### src/rtl/alif_multi_channel_core.sv
// alif_multi_channel_core: multi-channel adaptive leaky integrate-and-fire neuron.
// A serial shift register loads weights, threshold, adaptation, leak, decay and
// refractory settings. On a complete load they are copied into the active set.
// The optional macro ALIF_SPIKE_COUNTER_EN adds a saturating 16-bit spike_count output.
module alif_multi_channel_core #(
  parameter int N_CH = 4,
  parameter int IN_W = 6,
  parameter int W_W  = 4,
  parameter int VW   = 8
) (
  input  logic                   clk,
  input  logic                   reset,
  input  logic                   enable,
  input  logic                   input_enable,
  input  logic [N_CH*IN_W-1:0]   chan_in,
  input  logic                   load_mode,
  input  logic                   serial_data,
  output logic                   spike_out,
  output logic [VW-1:0]          v_mem_out,
  output logic                   params_ready,
  output logic                   in_refrac
`ifdef ALIF_SPIKE_COUNTER_EN
  ,
  output logic [15:0]            spike_count
`endif
);

  // Configuration word layout, MSB to LSB: weights, base_th, adapt_inc(4), leak_sh(3), decay_sh(3), refrac(4).
  localparam int CFG_BITS = N_CH*W_W + VW + 14;
  localparam int CNT_W    = $clog2(CFG_BITS + 1);
  localparam int SUM_W    = IN_W + W_W + $clog2(N_CH) + 1;
  localparam int EXT_W    = ((SUM_W > VW) ? SUM_W : VW) + 1;

  typedef enum logic [1:0] {UNCONFIG, LOAD, RUN, REFRAC} state_t;

  state_t                state, state_next;
  logic [CFG_BITS-1:0]   shreg;
  logic [CNT_W-1:0]      bit_cnt;
  logic [N_CH*W_W-1:0]   w_act;
  logic [VW-1:0]         base_th;
  logic [3:0]            adapt_inc;
  logic [2:0]            leak_sh;
  logic [2:0]            decay_sh;
  logic [3:0]            refrac;
  logic [3:0]            rcnt;
  logic [VW-1:0]         v;
  logic [VW-1:0]         adapt;

  logic [SUM_W-1:0]      sum;
  logic [SUM_W-1:0]      i_term;
  logic [VW-1:0]         leak;
  logic [VW-1:0]         v_next;
  logic [VW-1:0]         th;
  logic [VW-1:0]         a_inc;
  logic [VW-1:0]         a_dec;
  logic                  fire;
  logic                  cfg_full;

  function automatic logic [VW-1:0] sat_vw(input logic [EXT_W-1:0] x);
    if ((x >> VW) != '0) return '1;
    else return x[VW-1:0];
  endfunction

  function automatic logic [VW-1:0] decay(input logic [VW-1:0] x, input logic [2:0] sh);
    logic [VW-1:0] d;
    d = x >> sh;
    if (sh == 3'd0) return x;
    else if (d == '0 && x != '0) return x - VW'(1);
    else return x - d;
  endfunction

  // Neuron datapath: weighted input sum, leak, saturated membrane and threshold
  always_comb begin
    sum = '0;
    for (int i = 0; i < N_CH; i++) begin
      sum = sum + SUM_W'(chan_in[i*IN_W +: IN_W]) * SUM_W'(w_act[i*W_W +: W_W]);
    end
    i_term   = sum >> 4;
    leak     = (leak_sh == 3'd0) ? '0 : (v >> leak_sh);
    v_next   = sat_vw(EXT_W'(v - leak) + EXT_W'(i_term));
    th       = sat_vw(EXT_W'(base_th) + EXT_W'(adapt));
    a_inc    = sat_vw(EXT_W'(adapt) + EXT_W'(adapt_inc));
    a_dec    = decay(adapt, decay_sh);
    fire     = (v_next >= th);
    cfg_full = (bit_cnt == CNT_W'(CFG_BITS));
  end

  // Next-state logic; load_mode pre-empts every other transition
  always_comb begin
    state_next = state;
    if (enable) begin
      if (load_mode) begin
        state_next = LOAD;
      end else begin
        case (state)
          LOAD:     state_next = (cfg_full || params_ready) ? RUN : UNCONFIG;
          RUN:      if (input_enable && fire && refrac != 4'd0) state_next = REFRAC;
          REFRAC:   if (input_enable && rcnt == 4'd1) state_next = RUN;
          default:  state_next = state;
        endcase
      end
    end
  end

  // State register
  always_ff @(posedge clk) begin
    if (reset) state <= UNCONFIG;
    else       state <= state_next;
  end

  // Configuration shifting, parameter transfer and neuron state update
  always_ff @(posedge clk) begin
    if (reset) begin
      shreg        <= '0;
      bit_cnt      <= '0;
      w_act        <= '0;
      base_th      <= '0;
      adapt_inc    <= '0;
      leak_sh      <= '0;
      decay_sh     <= '0;
      refrac       <= '0;
      rcnt         <= '0;
      v            <= '0;
      adapt        <= '0;
      spike_out    <= 1'b0;
      params_ready <= 1'b0;
`ifdef ALIF_SPIKE_COUNTER_EN
      spike_count  <= '0;
`endif
    end else begin
      spike_out <= 1'b0;
      if (enable) begin
        if (load_mode) begin
          shreg <= {shreg[CFG_BITS-2:0], serial_data};
          // The first shifted bit restarts the count on LOAD entry
          if (state != LOAD) bit_cnt <= CNT_W'(1);
          else if (!cfg_full) bit_cnt <= bit_cnt + CNT_W'(1);
        end else begin
          case (state)
            LOAD: begin
              if (cfg_full) begin
                w_act        <= shreg[CFG_BITS-1 -: N_CH*W_W];
                base_th      <= shreg[14 +: VW];
                adapt_inc    <= shreg[13:10];
                leak_sh      <= shreg[9:7];
                decay_sh     <= shreg[6:4];
                refrac       <= shreg[3:0];
                v            <= '0;
                adapt        <= '0;
                params_ready <= 1'b1;
`ifdef ALIF_SPIKE_COUNTER_EN
                spike_count  <= '0;
`endif
              end
            end
            RUN: begin
              if (input_enable) begin
                if (fire) begin
                  spike_out <= 1'b1;
                  v         <= '0;
                  adapt     <= a_inc;
                  rcnt      <= refrac;
`ifdef ALIF_SPIKE_COUNTER_EN
                  if (spike_count != 16'hFFFF) spike_count <= spike_count + 16'd1;
`endif
                end else begin
                  v     <= v_next;
                  adapt <= a_dec;
                end
              end
            end
            REFRAC: begin
              if (input_enable) begin
                v     <= '0;
                adapt <= a_dec;
                rcnt  <= rcnt - 4'd1;
              end
            end
            default: ;
          endcase
        end
      end
    end
  end

  assign v_mem_out = v;
  assign in_refrac = (state == REFRAC);

endmodule

### config.mk
export PLATFORM = asap7
export DESIGN_NAME = alif_multi_channel_core
export DESIGN_NICKNAME = d
export VERILOG_FILES = /design/src/rtl/alif_multi_channel_core.sv
export SDC_FILE = /design/constraint.sdc
export NUM_CORES = 1
export LEC_CHECK = 0
export BUFFER_PORTS_ARGS = -buffer_cell BUFx2_ASAP7_75t_R
export CAP_MARGIN = 5
export CORE_MARGIN = 1.2
export CORE_UTILIZATION = 61
export CORNER = BC
export DETAILED_ROUTE_END_ITERATION = 12
export HOLD_SLACK_MARGIN = 3.0
export PLACE_DENSITY = 0.81
export REMOVE_ABC_BUFFERS = 1
export SYNTH_ARGS = -nofsm -noshare
export SYNTH_HDL_FRONTEND = slang
export SYNTH_SLANG_ARGS = --single-unit
### constraint.sdc
# times in ps, capacitances in fF
create_clock -name clk -period 1050 [get_ports clk]
set_input_delay 210 -clock clk [delete_from_list [all_inputs] [get_ports clk]]
set_output_delay 210 -clock clk [all_outputs]
set_load 5 [all_outputs]
==> Word-level counts from Yosys, hierarchy flattened <==
Cells that the tools add are included.
{ "op_classes": {"add_sub_neg": 11, "n_mul": 4, "div": 0, "order_cmp": 1, "eq_ne": 13, "n_shift": 2, "n_mux": 27, "n_bitwise": 4, "n_reduce_logical": 23} }
{ "op_table": {"columns": ["cell", "count"], "rows": [
  ["8-bit 2-to-1 mux", 13],
  ["8-bit case mux with 3 select lines", 2],
  ["14-bit nonzero test", 3],
  ["6-bit by 4-bit multiplier with 10-bit output", 4],
  ["8-bit by 3-bit >> shifter with 8-bit output", 2],
  ["12-bit by 10-bit adder with 13-bit output", 1],
  ["11-bit by 10-bit adder with 12-bit output", 1],
  ["4-bit 2-to-1 mux", 3],
  ["6-bit 2-to-1 mux", 2],
  ["6-bit AND reduction", 2],
  ["10-bit by 10-bit adder with 11-bit output", 1],
  ["9-bit by 10-bit adder with 11-bit output", 1],
  ["8-bit by 4-bit adder with 9-bit output", 1],
  ["8-bit by 8-bit adder with 9-bit output", 1],
  ["8-bit by 8-bit subtractor with 9-bit output", 1],
  ["8-bit >= comparator", 1],
  ["8-bit logical NOT", 1],
  ["2-bit 2-to-1 mux", 4],
  ["2-bit != test (second input constant)", 4],
  ["4-bit case mux with 2 select lines", 1],
  ["4-bit AND reduction", 2],
  ["4-bit nonzero test", 2],
  ["8-bit nonzero test", 1],
  ["8-bit by 1-bit subtractor with 8-bit output (second input constant)", 1],
  ["other kinds (21)", 30]
]} }
{ "totals": {"ff_bits": 106, "latchBits": 0, "mem_bits_rw": 0, "rom_bits": 0, "input_bits": 30, "out_inout_bits": 11, "word_cells": 99, "memories": 0} }

==> Logic depth before layout (Yosys ltp) <==
Gate-level depths: netlist of run 1.
{ "logic_depth": {"depth_word": 13, "ltp_mapped": 34, "ltp_nobuf": 31} }

==> Worst setup path before layout of run 1 <==
OpenSTA, ideal clock, no wires.
{ "synth_timing": {"path_kind": "in2reg", "startpoint": "input port chan_in[3]", "endpoint": "register adapt[7]", "setup_ps": 15.4, "t_arrival_ps": 940.9, "required_ps": 1034.6, "setup_slack_ps": 93.7, "path_stages": 33, "n_path_buf": 3, "path_cell_list": "AND2x2 > XNOR2x2 > XNOR2x2 > FAx1 > INVx1 > FAx1 > INVx1 > FAx1 > INVx1 > FAx1 > INVx1 > FAx1 > INVx1 > FAx1 > INVx1 > FAx1 > FAx1 > INVx1 > FAx1 > INVx1 > FAx1 > AO31x2 > AO211x2 > AO21x2 > AO32x1 > BUFx6f > NOR3x1 > OR5x1 > OA21x2 > BUFx6f > BUFx12f > OA211x2 > NOR3x2"} }
{ "synth_via": {"elab_chain_len": 11} }
{ "synth_rtl": {"columns": ["element", "line", "rtl"], "rows": [
  ["start: declaration", "15", "input logic [N_CH*IN_W-1:0] chan_in,"],
  ["6-bit by 4-bit multiplier with 10-bit output (*)", "76", "sum = sum + SUM_W'(chan_in[i*IN_W +: IN_W]) * SUM_W'(w_act[i*W_W +: W_W]);"],
  ["10-bit by 10-bit adder with 11-bit output (*)", "76", null],
  ["11-bit by 10-bit adder with 12-bit output (*)", "76", null],
  ["12-bit by 10-bit adder with 13-bit output (*)", "76", null],
  ["9-bit by 10-bit adder with 11-bit output (*)", "80", "v_next = sat_vw(EXT_W'(v - leak) + EXT_W'(i_term));"],
  ["14-bit nonzero test", "60", "if ((x >> VW) != '0) return '1;"],
  ["8-bit 2-to-1 mux (*)", "60", null],
  ["8-bit >= comparator (*)", "84", "fire = (v_next >= th);"],
  ["8-bit 2-to-1 mux (*)", "158", "if (fire) begin"],
  ["8-bit 2-to-1 mux (*)", "157", "if (input_enable) begin"],
  ["8-bit case mux with 3 select lines (*)", "139", "case (state)"],
  ["end signal: assignment", "161", "adapt <= a_inc;"],
  ["end: declaration", "47", "logic [VW-1:0] adapt;"]
]} }
Mark *: on every way between the ends. The rest lies on a longest branch, timed or not. The select of a mux whose other input is x is not followed.
A chain may end at the register's enable or synchronous reset.

==> Worst setup path after layout of run 1 <==
{ "layout_timing": {"startpoint": "input port chan_in[22]", "endpoint": "register rcnt[0]"} }
{ "layout_via": {"elab_chain_len": 8} }
{ "layout_rtl": {"columns": ["element", "line", "rtl"], "rows": [
  ["6-bit by 4-bit multiplier with 10-bit output (*)", "76", null],
  ["12-bit by 10-bit adder with 13-bit output (*)", "76", null],
  ["9-bit by 10-bit adder with 11-bit output (*)", "80", null],
  ["14-bit nonzero test", "60", null],
  ["8-bit 2-to-1 mux (*)", "60", null],
  ["8-bit >= comparator (*)", "84", null],
  ["2-bit != test (no line) (*)", null, null],
  ["6-bit AND reduction (no line) (*)", null, null],
  ["end signal: assignment", "162", "rcnt <= refrac;"],
  ["end signal: assignment", "176", "rcnt <= rcnt - 4'd1;"],
  ["end: declaration", "45", "logic [3:0] rcnt;"]
]} }
Mark *: on every way between the ends. The rest lies on a longest branch, timed or not.

==> results of run 1 <==
-- final timing paths --
kind	startpoint	to	slack, ps
setup / recovery	chan_in[22]	rcnt[0]	62
hold / removal	bit_cnt[4]	bit_cnt[4]	46
setup reg to reg	w_act[13]	rcnt[0]	159
hold reg to reg	bit_cnt[4]	bit_cnt[4]	46
-- flip-flops by register name, summed over array words and instances, names as in the netlist --
register      cells
adapt             8
adapt_inc         4
base_th           8
bit_cnt           6
decay_sh          3
leak_sh           3
params_ready      1
rcnt              4
refrac            4
shreg            38
spike_out         1
state             2
v_mem_out         8
w_act            16
-- report_power, final --
group          internal [mW]  switching (mW)  total, mW
sequential             0.156         0.00280      0.158
clock                 0.0397          0.0602     0.0998
combinational         0.0102          0.0124     0.0226
total                  0.205          0.0753      0.281
-- cell usage after synthesis, types with 2 or more instances --
library cell	instances
INVx1	233
NAND2x1	132
AND2x2	109
DFFHQNx1	106
OA211x2	99
FAx1	92
XNOR2x2	49
BUFx2	43
AND3x1	38
OA21x2	38
AO21x1	37
OR3x1	24
NOR2x1	23
OR2x2	20
AO32x1	17
OAI21x1	17
MAJx2	13
AO211x2	11
OR4x1	11
XOR2x2	10
AOI211x1	8
BUFx6f	8
AND4x1	7
AO221x1	6
AOI21x1	6
OR5x1	4
AO31x2	3
OA22x2	3
OA31x2	3
AND5x1	2
AOI221x1	2
OR3x4	2
-- kinds of logic after synthesis --
| group | synth area share (%) |
|---|---|
| compound gates | 22.0 |
| flops | 21.9 |
| fa+ha+maj | 14.5 |
| xor+xnor | 6.95 |
| simple gates | 24.1 |
| buf+inv | 10.5 |
-- routing by layer --
layer	vias to the layer above	part of all wire (%)	GRT usage (%)	routed length (um)
M1	3684	-	-	-
M2	5293	39	23.5	933
M3	451	51	19.6	1210
M4	52	7.6	1.87	181
M5	0	2.1	1.70	51
M6	0	0	0	0
M7	-	0	0	0
-- final cells by class --
cell class | count | area, um^2
Tap cell | 110 | 3.21
Clock inverter | 6 | 1.09
Fill cell | 1171 | 79.3
Timing Repair Buffer | 41 | 3.00
Multi-Input combinational cell | 799 | 95.5
Sequential cell | 106 | 30.9
Inverter | 233 | 10.2
Clock buffer | 10 | 1.36
-- worst max-delay path: stages --
cell	delay [ps]
BUFx2	15
NAND2x1	18
FAx1	57
FAx1	43
INVx1	14
FAx1	37
INVx1	13
FAx1	34
INVx1	14
FAx1	30
INVx1	14
FAx1	70
INVx1	17
FAx1	70
FAx1	27
INVx1	13
FAx1	17
INVx1	15
FAx1	30
AO31x2	32
AO211x2	24
AO21x2	21
AO32x1	40
NOR3x1	18
OR5x1	37
OA21x2	39
AO221x2	37
AOI221x1	12
==> results by group, run 1 <==
Drt
  • Routed WL: between 2000 and 2500 um
  • Vias: between 9,000 and 10,000
  • 1st-iter DRT viols: ~300
  • Post-route ant nets: 0
  • Pre-antenna DRT Iters: 4
  • Detail-routed via count per cell: a little over 7
  • Routed WL per cell: ~1.8 um
  • Residual DRC: 0

Setup path
  • CP Capture Type: flip-flop
  • CP required: about 1100 ps
  • Crit Path Class: primary input to flip-flop
  • CP arrival: 1026 ps
  • CP Launch Type: primary input
  • R2R depth: 28
  • Maximum fanout along the worst path: 18

Synthesis
  • Count of cell types in the netlist: 47
  • Mapped cell area: approximately 140 um^2
  • Sequential fraction of the synthesis area: between 20 and 25%
  • Dominant cell type by area after synthesis: DFFHQNx1
  • Synth Instances: between 1,000 and 1,500
  • Synth area leaders: DFFHQNx1 22%, FAx1 13%, NAND2x1 8.2%
  • Async SR Flop Fraction: 0%
  • Average cell area after synthesis: roughly 0.12 um^2
  • Seq cells post-synth: 106
  • Post-synth top area share: a little over a fifth
  • Synth Flop Type: DFFHQNx1
  • YS warnings: 1

Final layout
  • Layout Cells excl Fill: 1,305
  • ANT cells: 0
  • Area delta synth->final: 2.89%
  • Fraction of layout cells with a size suffix above 1: 35.7%
  • Most frequent cells in the layout: 232 x INVx1, 131 x NAND2x1, 109 x AND2x2
  • Utilization after layout: about two thirds
  • Commonest non-fill, non-tap cell in the layout: INVx1
  • Fin nets: around 1,300
  • Post-route design area: about 150 um^2

Clock tree
  • CTS H-tree depth: 3
  • Total clock buffers created by CTS: 9
  • CTS clk-pin slew, worst paths: 24 ps
  • Clock buffer depth: 2
  • CTS tree: built
  • Clock Latency Late Sink: 53 ps
  • Clk sink count: around 110
  • Post-cts sizing count: 0
  • Post-CTS setup buffer count: 0
  • Cts hold-fix bufs: 0
  • Root Driver: BUFx4

Run
  • Max Cap Viol: 0

Place
  • HPWL Detailed: 1890 um
  • Count of placed standard cells including taps: around 1,300
  • # port buffers: 40
  • Post-Place Setup Slack: roughly 9.1 ps
  • RePlAce Congestion: just over 0.6
  • Placed Instance Area: 143 um^2

Pwr
  • PD cells: about 1900 nW/um^2
  • Max VDD drop: between 0.9 and 1 mV
  • Leak pwr: about 110 nW
  • Pwr Total: about 0.28 mW

Global route
  • First-pass GRT wire length: 4020 um
  • Number of global-route vias before repair: roughly 8,900
  • Largest net degree at the start of global routing: around 100
  • Total GRT Usage: under 10%
  • Total gr overflow: 0

Min path
  • Worst hold stages: 1
  • Worst Hold Class: flip-flop to flip-flop

STA
  • Post-route setup slack: around 62 ps
  • Setup Skew: 4.66 ps
  • Final setup fails: 0
  • Final hold viol count: 0
  • Part of the cycle the worst path needs: 94.1%
  • Final Max Tran Viols: 0
  • Max Freq: 1010 MHz
  • TNS Setup: 0 ps
  • Worst-Margin Slew: roughly 260 ps
  • Final Critical Period: between 900 and 1000 ps
  • Worst rel slew slack: between 10% and 20%
  • RSZ-0062 raised after global routing: no
  • WHS: ~46 ps

Floorplan
  • Starting Density: ~63%
  • Core Area: ~220 um^2
  • Die Y: about 18 um
  • Die area: between 300 and 400 um^2
  • # IOs: 41
  • Die Span X: 17.6 um
  • FP Rows: 55

Outcome
  • Outcome: completed
Note: power is estimated with default switching activity, not from simulation.
==> run 2: changes to the inputs <==
--- a/config.mk
+++ b/config.mk
@@ -7,6 +7,7 @@
 export LEC_CHECK = 0
 export BUFFER_PORTS_ARGS = -buffer_cell BUFx2_ASAP7_75t_R
 export CAP_MARGIN = 5
+export CORE_ASPECT_RATIO = 1.1
 export CORE_MARGIN = 1.2
 export CORE_UTILIZATION = 61
 export CORNER = BC
==> results by group, run 2 (synthesis gave the netlist of run 1 again) <==
Setup path
  • CP Capture Type: flip-flop
  • CP arrival: around 1000 ps
  • CP Launch Type: primary input
  • Maximum fanout along the worst path: 18
  • Crit Path Class: primary input to flip-flop
  • CP required: around 1100 ps

Pwr
  • Seq pwr share: 56.3%
  • Sw frac: between 20% and 30%
  • Leak pwr: about 110 nW
  • Int Pwr: 0.211 mW
  • Clock share of power: about 36%
  • Switching power total: 0.0708 mW
  • PD cells: between 1500 and 2000 nW/um^2
  • Pwr Total: 0.281 mW
  • Logic pwr share: between 8 and 9%
  • Max VDD drop: 1.30 mV

Clock tree
  • Clock buffer depth: 2
  • CTS clk-pin slew, worst paths: between 20 and 25 ps
  • Total clock buffers created by CTS: 9
  • Root Driver: BUFx4
  • Post-CTS setup buffer count: 0
  • Post-cts sizing count: 0
  • CTS tree: built
  • Clk sink count: between 100 and 150
  • Clock Latency Late Sink: 52 ps
  • Cts hold-fix bufs: 0
  • CTS H-tree depth: 3

STA
  • Final setup fails: 0
  • Part of the cycle the worst path needs: roughly 94%
  • TNS Setup: 0 ps
  • Final hold viol count: 0
  • Worst rel slew slack: ~4.4%
  • Worst-Margin Slew: ~310 ps
  • Final Max Tran Viols: 0
  • Final Critical Period: ~990 ps
  • Setup Skew: around 5 ps
  • RSZ-0062 raised after global routing: no
  • Max Freq: roughly 1000 MHz

Drt
  • Routed WL: approximately 2400 um
  • Detail-routed via count per cell: 7.24
  • Residual DRC: 0
  • WL M3: around 1200 um
  • Post-route ant nets: 0
  • Routed WL per cell: around 1.8 um
  • Pre-antenna DRT Iters: 4
  • M4 Routed Length: 175 um
  • 1st-iter DRT viols: between 300 and 400
  • M2 WL: roughly 890 um
  • Top sig layer: M5
  • Vias: about 9,500

Final layout
  • Commonest non-fill, non-tap cell in the layout: INVx1
  • Fraction of layout cells with a size suffix above 1: between 30% and 40%
  • Area delta synth->final: 3.07%
  • Largest Register: shreg
  • Seq. cell area: 30.9 um^2
  • Max reg flops: 38
  • Most frequent cells in the layout: 232 x INVx1, 131 x NAND2x1, 109 x AND2x2
  • Fin nets: between 1,000 and 1,500
  • Multi-input logic area: roughly 95 um^2
  • Top Registers: shreg x38, w_act x16
  • Fillers: roughly 1,200
  • ANT cells: 0

Global route
  • Total gr overflow: 0
  • First-pass GRT wire length: approximately 4000 um
  • Number of global-route vias before repair: slightly below 9,000
  • Largest net degree at the start of global routing: roughly 100
  • Total GRT Usage: approximately a tenth

Floorplan
  • FP Rows: 58
  • Core Area: 226 um^2
  • # IOs: 41
  • Die area: 310 um^2
  • Die Y: 18.4 um
  • Die Span X: approximately 17 um
  • Starting Density: 62.5%

Place
  • # port buffers: 40
  • HPWL Detailed: 1880 um
  • RePlAce Congestion: 0.607

Run
  • Max Cap Viol: 0

Outcome
  • Outcome: completed

Min path
  • Worst Hold Class: flip-flop to flip-flop
run 2: cell count changes in the layout (fill, tap and decap cells not counted), sizes merged:
cell | previous run | this run
INV | 237 | 235
BUF | 51 | 53
run 2: final cells by class:
cell class	instances	area share (%)
Clock buffer	12	1.14
Clock inverter	4	0.591
Inverter	233	7.01
Multi-Input combinational cell	799	65.6
Sequential cell	106	21.2
Tap cell	116	2.32
Timing Repair Buffer	41	2.06
run 2: path summary, 6_finish.rpt:
| check | slack, ps | end | startpoint | cells past startpoint |
|---|---|---|---|---|
| setup / recovery | 64 | rcnt[0] | chan_in[14] | 28 |
| hold / removal | 45 | bit_cnt[4] | bit_cnt[4] | 1 |
| setup reg to reg | 157 | rcnt[0] | w_act[4] | 29 |
| hold reg to reg | 45 | bit_cnt[4] | bit_cnt[4] | 1 |
run 2: per-layer routing:
metal,up-vias,track usage [%]
M1,3682,-
M2,5307,21.8
M3,457,19.8
M4,48,2.04
M5,0,1.82
M6,0,0
M7,-,0
run 2: worst max-delay path, cell delays in order:
cell      delay, ps
BUFx2            18
NAND2x1          15
FAx1             44
FAx1             36
INVx1            16
FAx1             32
INVx1            15
FAx1             33
INVx1            15
FAx1             47
XNOR2x2          31
AOI211x1         14
FAx1             98
OR2x2            34
FAx1             16
INVx1            13
FAx1             17
INVx1            15
FAx1             30
AO31x2           33
AO211x2          25
AO21x2           21
AO32x1           40
NOR3x1           18
OR5x1            36
OA21x2           39
AO221x2          37
AOI221x1         12
run 2: power by group through the flow:
stage | logic [mW] | registers (mW) | clock network [mW]
2_1_floorplan | 0.0165 | 0.164 | 0
3_3_place_gp | 0.0222 | 0.164 | 0
3_5_place_dp | 0.0224 | 0.164 | 0
4_1_cts | 0.0225 | 0.158 | 0.101
5_1_grt | 0.0240 | 0.159 | 0.105
6_report | 0.0229 | 0.158 | 0.100
run 2: through the flow:
step	worst slack, ps	hold slack, ps	std cells	instance area (um^2)	utilization [%]
global route	29.4	47.5	1311	145	64.4
global placement	23.3	44.8	1295	143	63.3
floorplan	87.5	43.0	1138	136	-
detailed placement	18.4	44.5	1295	143	63.3
CTS	70.4	45.6	1311	145	64.4
finish	63.5	45.0	1311	145	64.4
